==> config.mk <==
export PLATFORM = asap7
export DESIGN_NAME = operand_loader
export DESIGN_NICKNAME = d
export VERILOG_FILES = /design/src/rtl/operand_loader.sv
export SDC_FILE = /design/constraint.sdc
export NUM_CORES = 1
export LEC_CHECK = 0
export BUFFER_PORTS_ARGS = -buffer_cell BUFx2_ASAP7_75t_R
export CAP_MARGIN = 20
export CORE_ASPECT_RATIO = 1.1
export CORE_MARGIN = 1.5
export CORE_UTILIZATION = 39
export CORNER = BC
export CTS_BUF_LIST = BUFx8_ASAP7_75t_R BUFx16f_ASAP7_75t_R
export DETAILED_ROUTE_END_ITERATION = 12
export HOLD_SLACK_MARGIN = 5.0
export PLACE_DENSITY_LB_ADDON = 0.25
export SYNTH_ARGS = -nofsm -noshare
export SYNTH_HDL_FRONTEND = slang
export SYNTH_SLANG_ARGS = --single-unit
==> constraint.sdc <==
# times in ps, capacitances in fF
create_clock -name clk -period 200 [get_ports clk]
set_clock_uncertainty 10 [all_clocks]
set_input_delay 20 -clock clk [delete_from_list [all_inputs] [get_ports clk]]
set_output_delay 20 -clock clk [all_outputs]
set_load 1 [all_outputs]
==> src/rtl/operand_loader.sv <==
// Two-operand capture front end: loads A then B from a shared bus on load
// rising edges and drives the downstream operand/display mux select.
module operand_loader #(
  parameter int unsigned N = 8
) (
  input  logic         clk,
  input  logic         rst,
  input  logic         load,
  input  logic         clear,
  input  logic         view,
  input  logic [N-1:0] din,
  output logic [N-1:0] op_a,
  output logic [N-1:0] op_b,
  output logic         sel,
  output logic         valid,
  output logic [1:0]   phase
);

  typedef enum logic [1:0] {
    GET_A   = 2'b00,
    GET_B   = 2'b01,
    READY   = 2'b10,
    ILLEGAL = 2'b11
  } phase_t;

  phase_t state;
  logic   load_q;
  logic   ld;

  // load_q resets high so a load held through reset release is not an edge
  always_ff @(posedge clk or posedge rst) begin
    if (rst) load_q <= 1'b1;
    else     load_q <= load;
  end

  assign ld    = load & ~load_q;
  assign phase = state;

  // Capture FSM; clear beats ld, and every output is a register
  always_ff @(posedge clk or posedge rst) begin
    if (rst) begin
      state <= GET_A;
      op_a  <= '0;
      op_b  <= '0;
      sel   <= 1'b0;
      valid <= 1'b0;
    end else if (clear) begin
      state <= GET_A;
      op_a  <= '0;
      op_b  <= '0;
      sel   <= 1'b0;
      valid <= 1'b0;
    end else begin
      case (state)
        GET_A: begin
          if (ld) begin
            op_a  <= din;
            state <= GET_B;
            sel   <= 1'b1;
          end else begin
            sel <= 1'b0;
          end
        end
        GET_B: begin
          if (ld) begin
            op_b  <= din;
            valid <= 1'b1;
            state <= READY;
            sel   <= view;
          end else begin
            sel <= 1'b1;
          end
        end
        READY: begin
          if (ld) begin
            op_a  <= din;
            valid <= 1'b0;
            state <= GET_B;
            sel   <= 1'b1;
          end else begin
            sel <= view;
          end
        end
        default: begin
          // unreachable encoding: recover with the clear values, no capture
          state <= GET_A;
          op_a  <= '0;
          op_b  <= '0;
          sel   <= 1'b0;
          valid <= 1'b0;
        end
      endcase
    end
  end

endmodule

==> summary by stage, run 1 <==
Run status
The flow ran to the end, and the final reports show no timing, DRC or antenna violations.

Power and ir drop
Of the total power, the clock network draws 0.425. The maximum vdd drop is 9020 uV. The power density over the cells is 13700 nW/um^2. The internal portion of the total power is between 0.15 and 0.2 mW. The proportion of power drawn by combinational gates is 0.198. The static leakage power is 9.41 nW. Of the total power, registers draw 0.377.

In this run the power spent charging and discharging nets is 0.0851 mW. Of the total power, the share spent switching nets is 0.299.

Yosys
For this run, the number of Yosys warnings is 1. The average size of a mapped cell is 0.157 um^2. The number of different library cells used by synthesis comes to 22.

The mapped netlist covers 14.7 um^2. The adder-cell share of the synthesized area is 0. Of the total synthesized cell area, the portion taken by XOR and XNOR cells is 0. Of the total synthesized cell area, the portion taken by AND, OR, NAND and NOR gates is 0.138.

Counting every instance in the synthesized netlist gives 94. For this run, the register share of the synthesized area comes to 0.540. The share of the synthesized area in compound gates (AO/OA/AOI/OAI) is 0.209. The flip-flop and latch count after synthesis is 21. After synthesis, the largest family of logic cells by area is compound AO/OA/AOI/OAI gates.

Worst setup path
Setup slack on the worst reg-to-reg path comes out at 34 ps. STA classifies the critical path startpoint as a flip-flop. The critical path data required time is about 170 ps. The maximum fanout count along the critical path is 12. The startpoint-to-endpoint class of the critical path is reg2out. STA classifies the critical path endpoint as a primary output. Data on the critical path arrives at its endpoint at 141 ps.

Clock network
The number of buffers inserted during clock tree synthesis is 3. The longest clock path from root to sink contains 2 buffers. TritonCTS built the clock tree. The post-cts gate resize count is 0. Clock-pin slew was measured on the worst setup and hold paths at about 12 ps. After clock tree synthesis, the flow added hold-fix buffers numbering 19. The tree is rooted in a BUFx8_ASAP7_75t_R. Clock latency on the worst-skew pair, taken at its later pin, is 34 ps.

The number of clock sinks is 21. After clock tree synthesis, the setup repair step added 0 buffers. The H-tree depth reported by CTS is 1.

Floorplanning
During I/O placement, the number of pins put on the boundary was 33. In this run the standard cell core region covers around 36 um^2. The die is between 8 and 9 um wide. The floorplan row count is 23. The floorplan step defined a die boundary enclosing 83.7 um^2.

The initial core utilization is 0.407. The die span in y is 9.45 um.

Route
The first routing iteration left 39 violations. The number of remaining DRC errors is 0. The M4 routed wirelength is approximately 28 um. The number of detailed-route iterations in the first pass is 2. The post-route M2 wirelength is 120 um. The total wire length after detailed routing is 310 um. Summed over all nets, wire length on M3 after detailed routing comes to 148 um. Dividing the detail-routed wire length by the instance count gives 1.47 um.

The highest signal layer in the routed design is M5. The overall via count from detail_route is 1125. The detail route stage leaves a number of antenna-violating nets equal to 0. Using the TritonRoute via totals, the vias-per-cell ratio works out to 5.33.

STA
The post-layout minimum cycle time is 171 ps. Summed over all failing endpoints, the final setup total negative slack is 0 ps. The worst pin sits at a relative slew slack of 0.579. The number of pins with negative max-slew slack in the final report is 0. Dividing the final minimum period by the clock period gives 0.854. Setup violations remaining at the end of the flow were counted as 0. Derived from the worst setup path, the maximum achievable clock frequency is 5850 MHz. The hold violation total from the final report is 0.

For the pin with the worst max-slew slack, the measured transition is 135 ps. Setup repair after global routing left no endpoint under its margin.

Placement
The cell area after placement is approximately 19 um^2. The number of port buffers is 32. The post-detailed-placement half-perimeter wirelength is 239 um. The congestion estimate from routability-driven global placement came to 0.496.

Global route
The maximum number of pins on one net before global-route repair is 22. In the global route stage, overall resource usage came out at 0.0480. The wire length of the first global-routing pass is 514 um. The residual overflow from global routing is 0.

The via count of the first global-routing pass is 1092.

Layout
The final net count is about 180. The area growth from synthesis to layout is 40.8%. In the final layout, the share of cells above drive strength 1 is 0.485.

0 antenna diodes ended up in the layout. The finished cells cover 20.7 um^2.

Run
Across the run, the number of max-cap violations was 0.

Hold path
The class of the worst hold path is in2async.
-- cell families after synthesis --
group,count (synthesis)
flops,21
buf+inv,27
simple gates,20
other cells,1
compound gates,25
-- power by group through the flow --
stage          logic (mW)  registers, mW  clock network, mW
2_1_floorplan      0.0355          0.109                  0
3_3_place_gp       0.0478          0.110                  0
3_5_place_dp       0.0483          0.110                  0
4_1_cts            0.0565          0.108              0.122
5_1_grt            0.0595          0.108              0.127
6_report           0.0563          0.107              0.121
-- path summary, 6_finish.rpt --
path / start / end / cells after the start
worst max-delay path: phase[0] / phase[0] / 2
worst min-delay path: rst / op_a[1] / 2
worst max register to register: phase[0] / phase[1] / 3
worst min register to register: op_a[7] / op_a[7] / 2
max in group asynchronous: rst / load_q / 2
min in group clk: clear / op_b[1] / 3
-- state kept, by name (all words and copies together) (netlist names) --
name    cells
load_q      1
op_a        8
valid       1
sel         1
op_b        8
phase       2
-- cell type report --
| class | count | area, um^2 |
|---|---|---|
| clock inverters | 1 | 0.0583 |
| tie cells | 21 | 0.919 |
| multi-input cells | 45 | 5.12 |
| inverters | 22 | 1.02 |
| well taps | 46 | 1.34 |
| repair buffers | 52 | 3.81 |
| clock buffers | 3 | 0.525 |
| flip-flops and latches | 21 | 7.96 |
| fillers | 203 | 15.5 |
-- worst max-delay path: stages, from the launching register on --
cell and delay (ps):
DFFASRHQNx1_ASAP7_75t_R 51, INVx1_ASAP7_75t_R 33, BUFx2_ASAP7_75t_R 22
-- cell usage in the layout, fill, tap and decap left out --
master                   count
DFFASRHQNx1_ASAP7_75t_R     21
OA211x2_ASAP7_75t_R          2
AO21x2_ASAP7_75t_R           6
AND3x1_ASAP7_75t_R           2
BUFx8_ASAP7_75t_R            3
AND4x2_ASAP7_75t_R           1
TIEHIx1_ASAP7_75t_R         21
AO21x1_ASAP7_75t_R           3
AND2x4_ASAP7_75t_R           1
INVx1_ASAP7_75t_R           21
AO221x1_ASAP7_75t_R          1
OA21x2_ASAP7_75t_R           3
AO31x2_ASAP7_75t_R           1
NOR2x1_ASAP7_75t_R           7
OR2x2_ASAP7_75t_R            1
AND5x1_ASAP7_75t_R           7
BUFx3_ASAP7_75t_R            1
BUFx2_ASAP7_75t_R           51
INVx5_ASAP7_75t_R            1
INVx2_ASAP7_75t_R            1
AO32x1_ASAP7_75t_R           1
NAND2x1_ASAP7_75t_R          1
AO22x2_ASAP7_75t_R           8
-- cells in the mapped netlist, drive strengths merged --
cell,instances,area share
AND4,1,0.0079
TIEHI,1,0.0030
AO22,8,0.079
INV,22,0.069
AO21,9,0.059
OA21,3,0.021
BUF,5,0.041
AND3,2,0.012
NAND2,1,0.0059
AND2,1,0.0099
OR2,1,0.0059
AND5,7,0.055
AO221,1,0.0099
DFFASRHQN,21,0.54
AO32,1,0.0079
NOR2,7,0.042
AO31,1,0.016
OA211,2,0.016
-- through the flow --
stage	utilization	setup slack (ps)	cells	hold WS (ps)	total power, mW
finish	0.573	29.1	211	5.55	0.285
global route	0.573	25.2	211	8.31	0.294
CTS	0.573	29.3	211	8.13	0.286
detailed placement	0.519	37.2	188	14.7	0.158
global placement	0.519	41.0	188	14.5	0.157
floorplan	-	54.9	114	0.0282	0.145
-- per-layer routing --
| layer | vias up | global-route usage |
|---|---|---|
| M7 | - | 0 |
| M6 | 0 | 0 |
| M5 | 0 | 0.0186 |
| M4 | 20 | 0.0231 |
| M3 | 59 | 0.0953 |
| M2 | 607 | 0.0973 |
| M1 | 439 | - |
Note: power is estimated with default switching activity, not from simulation.
==> inputs of run 2 (changes only) <==
--- a/config.mk
+++ b/config.mk
@@ -9,7 +9,7 @@
 export CAP_MARGIN = 20
 export CORE_ASPECT_RATIO = 1.1
 export CORE_MARGIN = 1.5
-export CORE_UTILIZATION = 39
+export CORE_UTILIZATION = 50
 export CORNER = BC
 export CTS_BUF_LIST = BUFx8_ASAP7_75t_R BUFx16f_ASAP7_75t_R
 export DETAILED_ROUTE_END_ITERATION = 12
==> run 2 against run 1 <==
Combinational power decreased by 3%; total power increased by 1.2%; global-route usage increased by 0.67 points; non-clock buffer count decreased by 1; final area decreased by 1.1%; sequential share of layout area increased by 0.44 points; die area decreased by 15%; register-to-register slack about the same; first-iteration DRC count decreased by 15%; largest power group unchanged.
==> summary by stage, run 2 (synthesis results as in run 1) <==
Power and ir drop
The switching portion of total power is 0.304. The post-layout total power is ~0.29 mW. Of the total power, combinational logic draws 0.189. The total net switching power is 0.0876 mW. The clock power share is 0.435. The internal power of the cells totals 0.201 mW. The static leakage power is ~9.3 nW. The sequential cell fraction of total power is 0.376.

The worst-case IR drop observed on VDD is 7770 uV. The power density over the cells is 14000 nW/um^2.

Route
The iteration-0 DRC count of the detailed router is 33. The remaining antenna violation count is 0. After detailed routing, the average wire length per cell comes to ~1.5 um. In the routed design, unresolved DRC markers number 0. The overall via count from detail_route is 1153. For this run, the detailed router's first-pass iteration total came to 2. The detailed-route vias per instance is 5.65.

The total wire length after detailed routing is 303 um.

Placement
Once detailed placement completed, the half-perimeter wirelength came to 229 um. The count of buffers added on input and output ports is 32. At the end of routability-driven placement, the weighted congestion stood at 0.497. Summing all placed instances gives a cell area of 18.5 um^2. Once placement completed, the tool counted placed cells totaling 181.

The pre-CTS setup slack is 35.4 ps.

Layout
In the final layout, the share of cells above drive strength 1 is 0.482. Compared with the post-synthesis result, the final layout area differs by 39.2%. For this run, the share of the core covered by cells in the final layout is 0.741.

In the layout the commonest cells are BUFx2_ASAP7_75t_R (51), INVx1_ASAP7_75t_R (21), DFFASRHQNx1_ASAP7_75t_R (21), TIEHIx1_ASAP7_75t_R (21), AO22x2_ASAP7_75t_R (8). After the last flow step, the layout net total stands at 178. After the flow finishes, the layout carries non-filler instances totaling 204.

0 antenna diodes ended up in the layout. Counting the fill cells in the layout gives 153. The most common library cell in the layout ignoring fill and taps is BUFx2_ASAP7_75t_R.

The summed area of non-filler cells in the final layout is 20.5 um^2.

Worst setup path
The endpoint identified for the worst register-to-register timing path is op_a[2]. The maximum single-stage delay on the critical path is 67 ps. Counting cells, the worst reg-to-reg path comes to 3. The startpoint of the lowest-slack register-to-register path is phase[1]. The critical path goes through INVx1 > BUFx2. The startpoint-to-endpoint class of the critical path is reg2out. Tracing the worst setup path back leads to its startpoint at phase[1]. Of all nets on the critical path, the largest fanout is 14.

Counting buffers and inverters, the worst setup path is 2 cells deep. At the worst endpoint, the required time is 170 ps. In this run the register-to-register setup slack is approximately 33 ps. Broken down by cell family, the worst path's largest delay share belongs to flip-flops.

The total buffers and inverters traversed by the critical path is 2. The library cell contributing the largest single delay on the critical path is DFFASRHQNx1_ASAP7_75t_R. The arrival time of the worst setup path is 143 ps. The element type at the critical path start is a flip-flop. The type of destination of the critical path is a primary output.

Clock network
After clock tree synthesis, the clock-pin slew on the worst setup and hold paths is 13 ps. Buffers inserted during clock tree synthesis total 3. The root buffer cell chosen for the clock tree is BUFx8_ASAP7_75t_R.

The TritonCTS clock tree is done. The clock insertion delay at the later pin of the skew report is 34 ps. CTS built an H-tree with a depth of 1. The number of clock sinks is 21. The deepest clock path buffer count is 2. Once the clock tree was built, the setup fixing pass inserted 0 buffers.

STA
Once routing completed, OpenROAD measured the worst setup slack at ~27 ps. On the final layout, the worst hold slack is 5.96 ps. In the finished design, the share of the clock period the worst path needs comes to 0.864. The worst path in the final design needs a cycle of 173 ps, including I/O delays and setup.

The remaining max-slew budget at the tightest pin is 0.597. Setup repair after global routing left no endpoint under its margin. At the pin with the least slew margin, the transition time is around 130 ps.

The fmax is between 5000 and 6000 MHz. The total negative slack is 0 ps. The hold violation total from the final report is 0. The number of pins with negative max-slew slack in the final report is 0. The final setup violation count is 0.

Floorplanning
In this run the horizontal extent of the chip is just over 8 um. The initial core utilization is 0.532. The floorplan has 20 rows. The total area inside the core boundary comes to 27.7 um^2.

Measured along the y axis, the die boundary spans 8.69 um. The area of the die is 71.1 um^2. The I/O pin total is 33.

Hold path
The path class of the tightest hold or removal check is in2async.

Global route
The maximum number of pins on one net before global-route repair is 22. The total overflow left after global routing is 0. The via count of the first global-routing pass is 1065. The wire length of the first global-routing pass is 508 um. The combined global-route utilization of all metal layers is 0.0546.

Run status
The flow ran to the end, and the final reports show no timing, DRC or antenna violations.

Run
The max-cap check violation count is 0.
-- run 2: changes by cell type in the layout (fill, tap and decap cells not counted) --
cell,before,now
BUFx3_ASAP7_75t_R,1,0
INVx2_ASAP7_75t_R,1,0
INVx4_ASAP7_75t_R,0,1
-- run 2: final cells by class --
cell class	instances	area (um^2)	area share
well taps	40	1.17	0.0569
repair buffers	51	3.72	0.181
clock inverters	1	0.0875	0.00426
tie cells	21	0.919	0.0448
flip-flops and latches	21	7.96	0.388
inverters	22	1.02	0.0498
clock buffers	3	0.525	0.0256
multi-input cells	45	5.12	0.249
-- run 2: timing repair --
item / 4_1_cts / 5_1_grt
gates resized for setup: 0 / 0
hold buffers: 19 / 0
hold endpoints to repair: 13 / 0
-- run 2: worst max path at each step --
stage | end
floorplan | op_a[0]
global placement | op_a[5]
detailed placement | op_a[4]
CTS | phase[0]
global route | phase[0]
finish | phase[1]
-- run 2: worst register-to-register path, stage delays in order, from the launching register on --
cell and delay (ps):
DFFASRHQNx1_ASAP7_75t_R 67, OR2x2_ASAP7_75t_R 28, OA211x2_ASAP7_75t_R 35, AO22x2_ASAP7_75t_R 25
-- run 2: power groups by stage --
stage / clock network, mW / registers, mW / logic (mW)
5_1_grt: 0.130 / 0.109 / 0.0576
2_1_floorplan: 0 / 0.109 / 0.0355
3_3_place_gp: 0 / 0.110 / 0.0460
6_report: 0.125 / 0.108 / 0.0546
3_5_place_dp: 0 / 0.111 / 0.0465
4_1_cts: 0.125 / 0.108 / 0.0546
-- run 2: layer usage --
layer,wire (um),GRT usage
M7,0,0
M6,0,0
M5,20,0.0236
M4,18,0.0195
M3,151,0.110
M2,113,0.114
==> inputs of run 3 (changes only) <==
--- a/config.mk
+++ b/config.mk
@@ -14,7 +14,7 @@
 export CTS_BUF_LIST = BUFx8_ASAP7_75t_R BUFx16f_ASAP7_75t_R
 export DETAILED_ROUTE_END_ITERATION = 12
 export HOLD_SLACK_MARGIN = 5.0
-export PLACE_DENSITY_LB_ADDON = 0.25
+export PLACE_DENSITY = 0.78
 export SYNTH_ARGS = -nofsm -noshare
 export SYNTH_HDL_FRONTEND = slang
 export SYNTH_SLANG_ARGS = --single-unit
==> run 3 against run 2 <==
Via count shrank 2.1%; clock power shrank 4%; final area shrank 0.14%; first-iteration DRC count shrank 58%; cell count is the same; global-route usage grew 0.057 points; largest power group unchanged; sequential power is essentially flat; highest routed layer unchanged; sequential cell count is the same; register-to-register slack lost 2 ps; utilization shrank 0.11 points.
==> summary by stage, run 3 (synthesis results as in run 1) <==
Worst setup path
The type of destination of the critical path is a primary output. Walking the worst path, the cells encountered are INVx1 > BUFx2. For the worst setup path, the data arrival time is 144 ps. The logic depth of the worst setup path including buffers is 2. The capture instance of the worst register-to-register path is phase[1].

Along the worst path, the maximum fanout reaches 12. Together, buffers and inverters on the worst path number 2. The number of cells on the worst reg-to-reg path is 3. The setup path with the least slack is of type reg2out. The critical path data required time is 170 ps. The slowest stage of the critical path is the DFFASRHQNx1_ASAP7_75t_R cell. Among cell families on the critical path, the largest total delay comes from buffers and inverters.

Setup slack on the worst reg-to-reg path comes out at 31 ps. The worst setup path is launched from a flip-flop. The startpoint identified for the worst register-to-register timing path is phase[0].

The maximum single-stage delay on the critical path is 52 ps.

Global route
The residual overflow from global routing is 0. The combined global-route utilization of all metal layers is 0.0552. The wire length of the first global-routing pass is 517 um. The via count of the first global-routing pass was 1110. The M2 usage in global routing is 0.110. The highest-utilization routing layer at the global route stage is M3. In the global route stage, M4 resource usage came out at 0.0155. For this run, global-route usage on M3 was measured as 0.122. Entering global routing, the biggest net connects 22 pins.

Layout
The library cells used most frequently in the layout, excluding fill and tap cells, are BUFx2_ASAP7_75t_R (51), INVx1_ASAP7_75t_R (21), DFFASRHQNx1_ASAP7_75t_R (21), TIEHIx1_ASAP7_75t_R (21), AO22x2_ASAP7_75t_R (8). Leaving out fill and tap cells, the most frequent cell in the layout is BUFx2_ASAP7_75t_R. The fraction of layout instances using a drive strength above 1 is 0.482. In the final design database the tool counted roughly 180 nets. The number of antenna diodes in the final layout is 0.

The synthesis-to-layout area growth is 39.0%.

Clock network
Clock tree synthesis selected as its root buffer the cell BUFx8_ASAP7_75t_R. The clock insertion delay at the later pin of the skew report is 33 ps. The number of clock sinks is 21. The TritonCTS clock tree is done. The clock passes through at most 2 buffers. The H-tree depth reported by CTS is 1. Clock-pin slew was measured on the worst setup and hold paths at about 11 ps. The number of clock buffers added by TritonCTS is 3.

The post-CTS setup repair buffer count is 0.

Floorplanning
Row generation in the floorplan step produced 20 rows. The initial utilization of the core area, before any placement, comes to 0.532. The die covers 71.1 um^2.

The die span in y is 8.69 um. The area of the core region is 27.7 um^2. The width of the chip is 8.18 um. The I/O pin total is 33.

Run status
The flow ran to the end, and the final reports show no timing, DRC or antenna violations.

STA
For the final routed database, the setup TNS stands at 0 ps. Setup violations remaining at the end of the flow were counted as 0. Measured against its own limit, the worst slew margin works out to 0.603. Static timing analysis puts the maximum clock frequency at 5750 MHz. Of the available clock period, the critical path in the final layout requires 0.870. The number of pins with negative max-slew slack in the final report is 0. Setup repair after global routing left no endpoint under its margin.

The hold violation total from the final report was 0. The measured slew at the worst slew-check pin is 127 ps. The smallest clock period supported by the final layout is computed as 174 ps.

Run
The max-cap check violation count is 0.

Route
The number of remaining DRC errors is 0. The routed layout has ~1.1k vias. The first detailed-routing pass took 3 iterations.

The iteration-0 DRC count of the detailed router is 14. The detailed-route wire length per cell is 1.56 um. After detailed routing, the total wire length is 319 um. In this run the remaining antenna-violating nets after routing total 0. In the routed layout, each cell is associated on average with a via count of between 5 and 6.

Placement
Once detailed placement completed, the half-perimeter wirelength came to about 230 um. Buffers placed on the I/O ports in this run total 32. Routability-driven placement finished with a final weighted congestion of a little under 0.5.

Hold path
The class of the worst hold path is in2async.

Power and ir drop
For this design the ratio of total power to cell area is 13900 nW/um^2. The static leakage power is 9.29 nW. The maximum vdd drop is 8300 uV.

The post-layout total power is 0.284 mW.
-- run 3: changes by cell type in the layout (fill, tap and decap cells not counted) --
cell               delta
INVx2_ASAP7_75t_R     +1
INVx4_ASAP7_75t_R     -1
-- run 3: worst max path at each step --
stage | start | to
finish | phase[0] | phase[0]
detailed placement | phase[1] | op_a[3]
floorplan | load_q | op_a[0]
CTS | phase[1] | phase[1]
global placement | phase[1] | op_a[4]
global route | phase[0] | phase[0]
-- run 3: final cells by class --
class | instances | area, um^2
well taps | 40 | 1.17
clock inverters | 1 | 0.0583
repair buffers | 51 | 3.72
flip-flops and latches | 21 | 7.96
tie cells | 21 | 0.919
clock buffers | 3 | 0.525
inverters | 22 | 1.02
fillers | 175 | 7.22
multi-input cells | 45 | 5.12
-- run 3: repair_timing --
| item | in CTS | in global routing |
|---|---|---|
| gates resized for setup | 0 | 0 |
| hold endpoints to repair | 12 | 0 |
| hold buffers | 19 | 0 |
-- run 3: routing by layer --
| metal | vias to the layer above | wire length (um) |
|---|---|---|
| M2 | 605 | 115 |
| M1 | 437 | - |
| M3 | 68 | 168 |
| M7 | - | 0 |
| M5 | 0 | 12 |
| M4 | 19 | 23 |
| M6 | 0 | 0 |
-- run 3: power by group --
part | internal [mW] | switching (mW) | total (mW) | leakage (nW)
Combinational | 0.0258 | 0.0292 | 0.0549 | 6.64
Sequential | 0.104 | 0.00479 | 0.109 | 2.16
Clock | 0.0697 | 0.0506 | 0.120 | 0.489
-- run 3: metrics by stage --
| step | std cells | setup slack (ps) | hold slack [ps] | util | area, um^2 |
|---|---|---|---|---|---|
| after floorplan | 114 | 54.9 | 0.0282 | - | 15.6 |
| after global placement | 181 | 37.6 | 14.4 | 0.668 | 18.5 |
| after detailed placement | 181 | 34.3 | 14.7 | 0.668 | 18.5 |
| after CTS | 204 | 28.1 | 7.88 | 0.739 | 20.5 |
| after global routing | 204 | 22.7 | 9.89 | 0.739 | 20.5 |
| final | 204 | 26.1 | 6.75 | 0.739 | 20.5 |
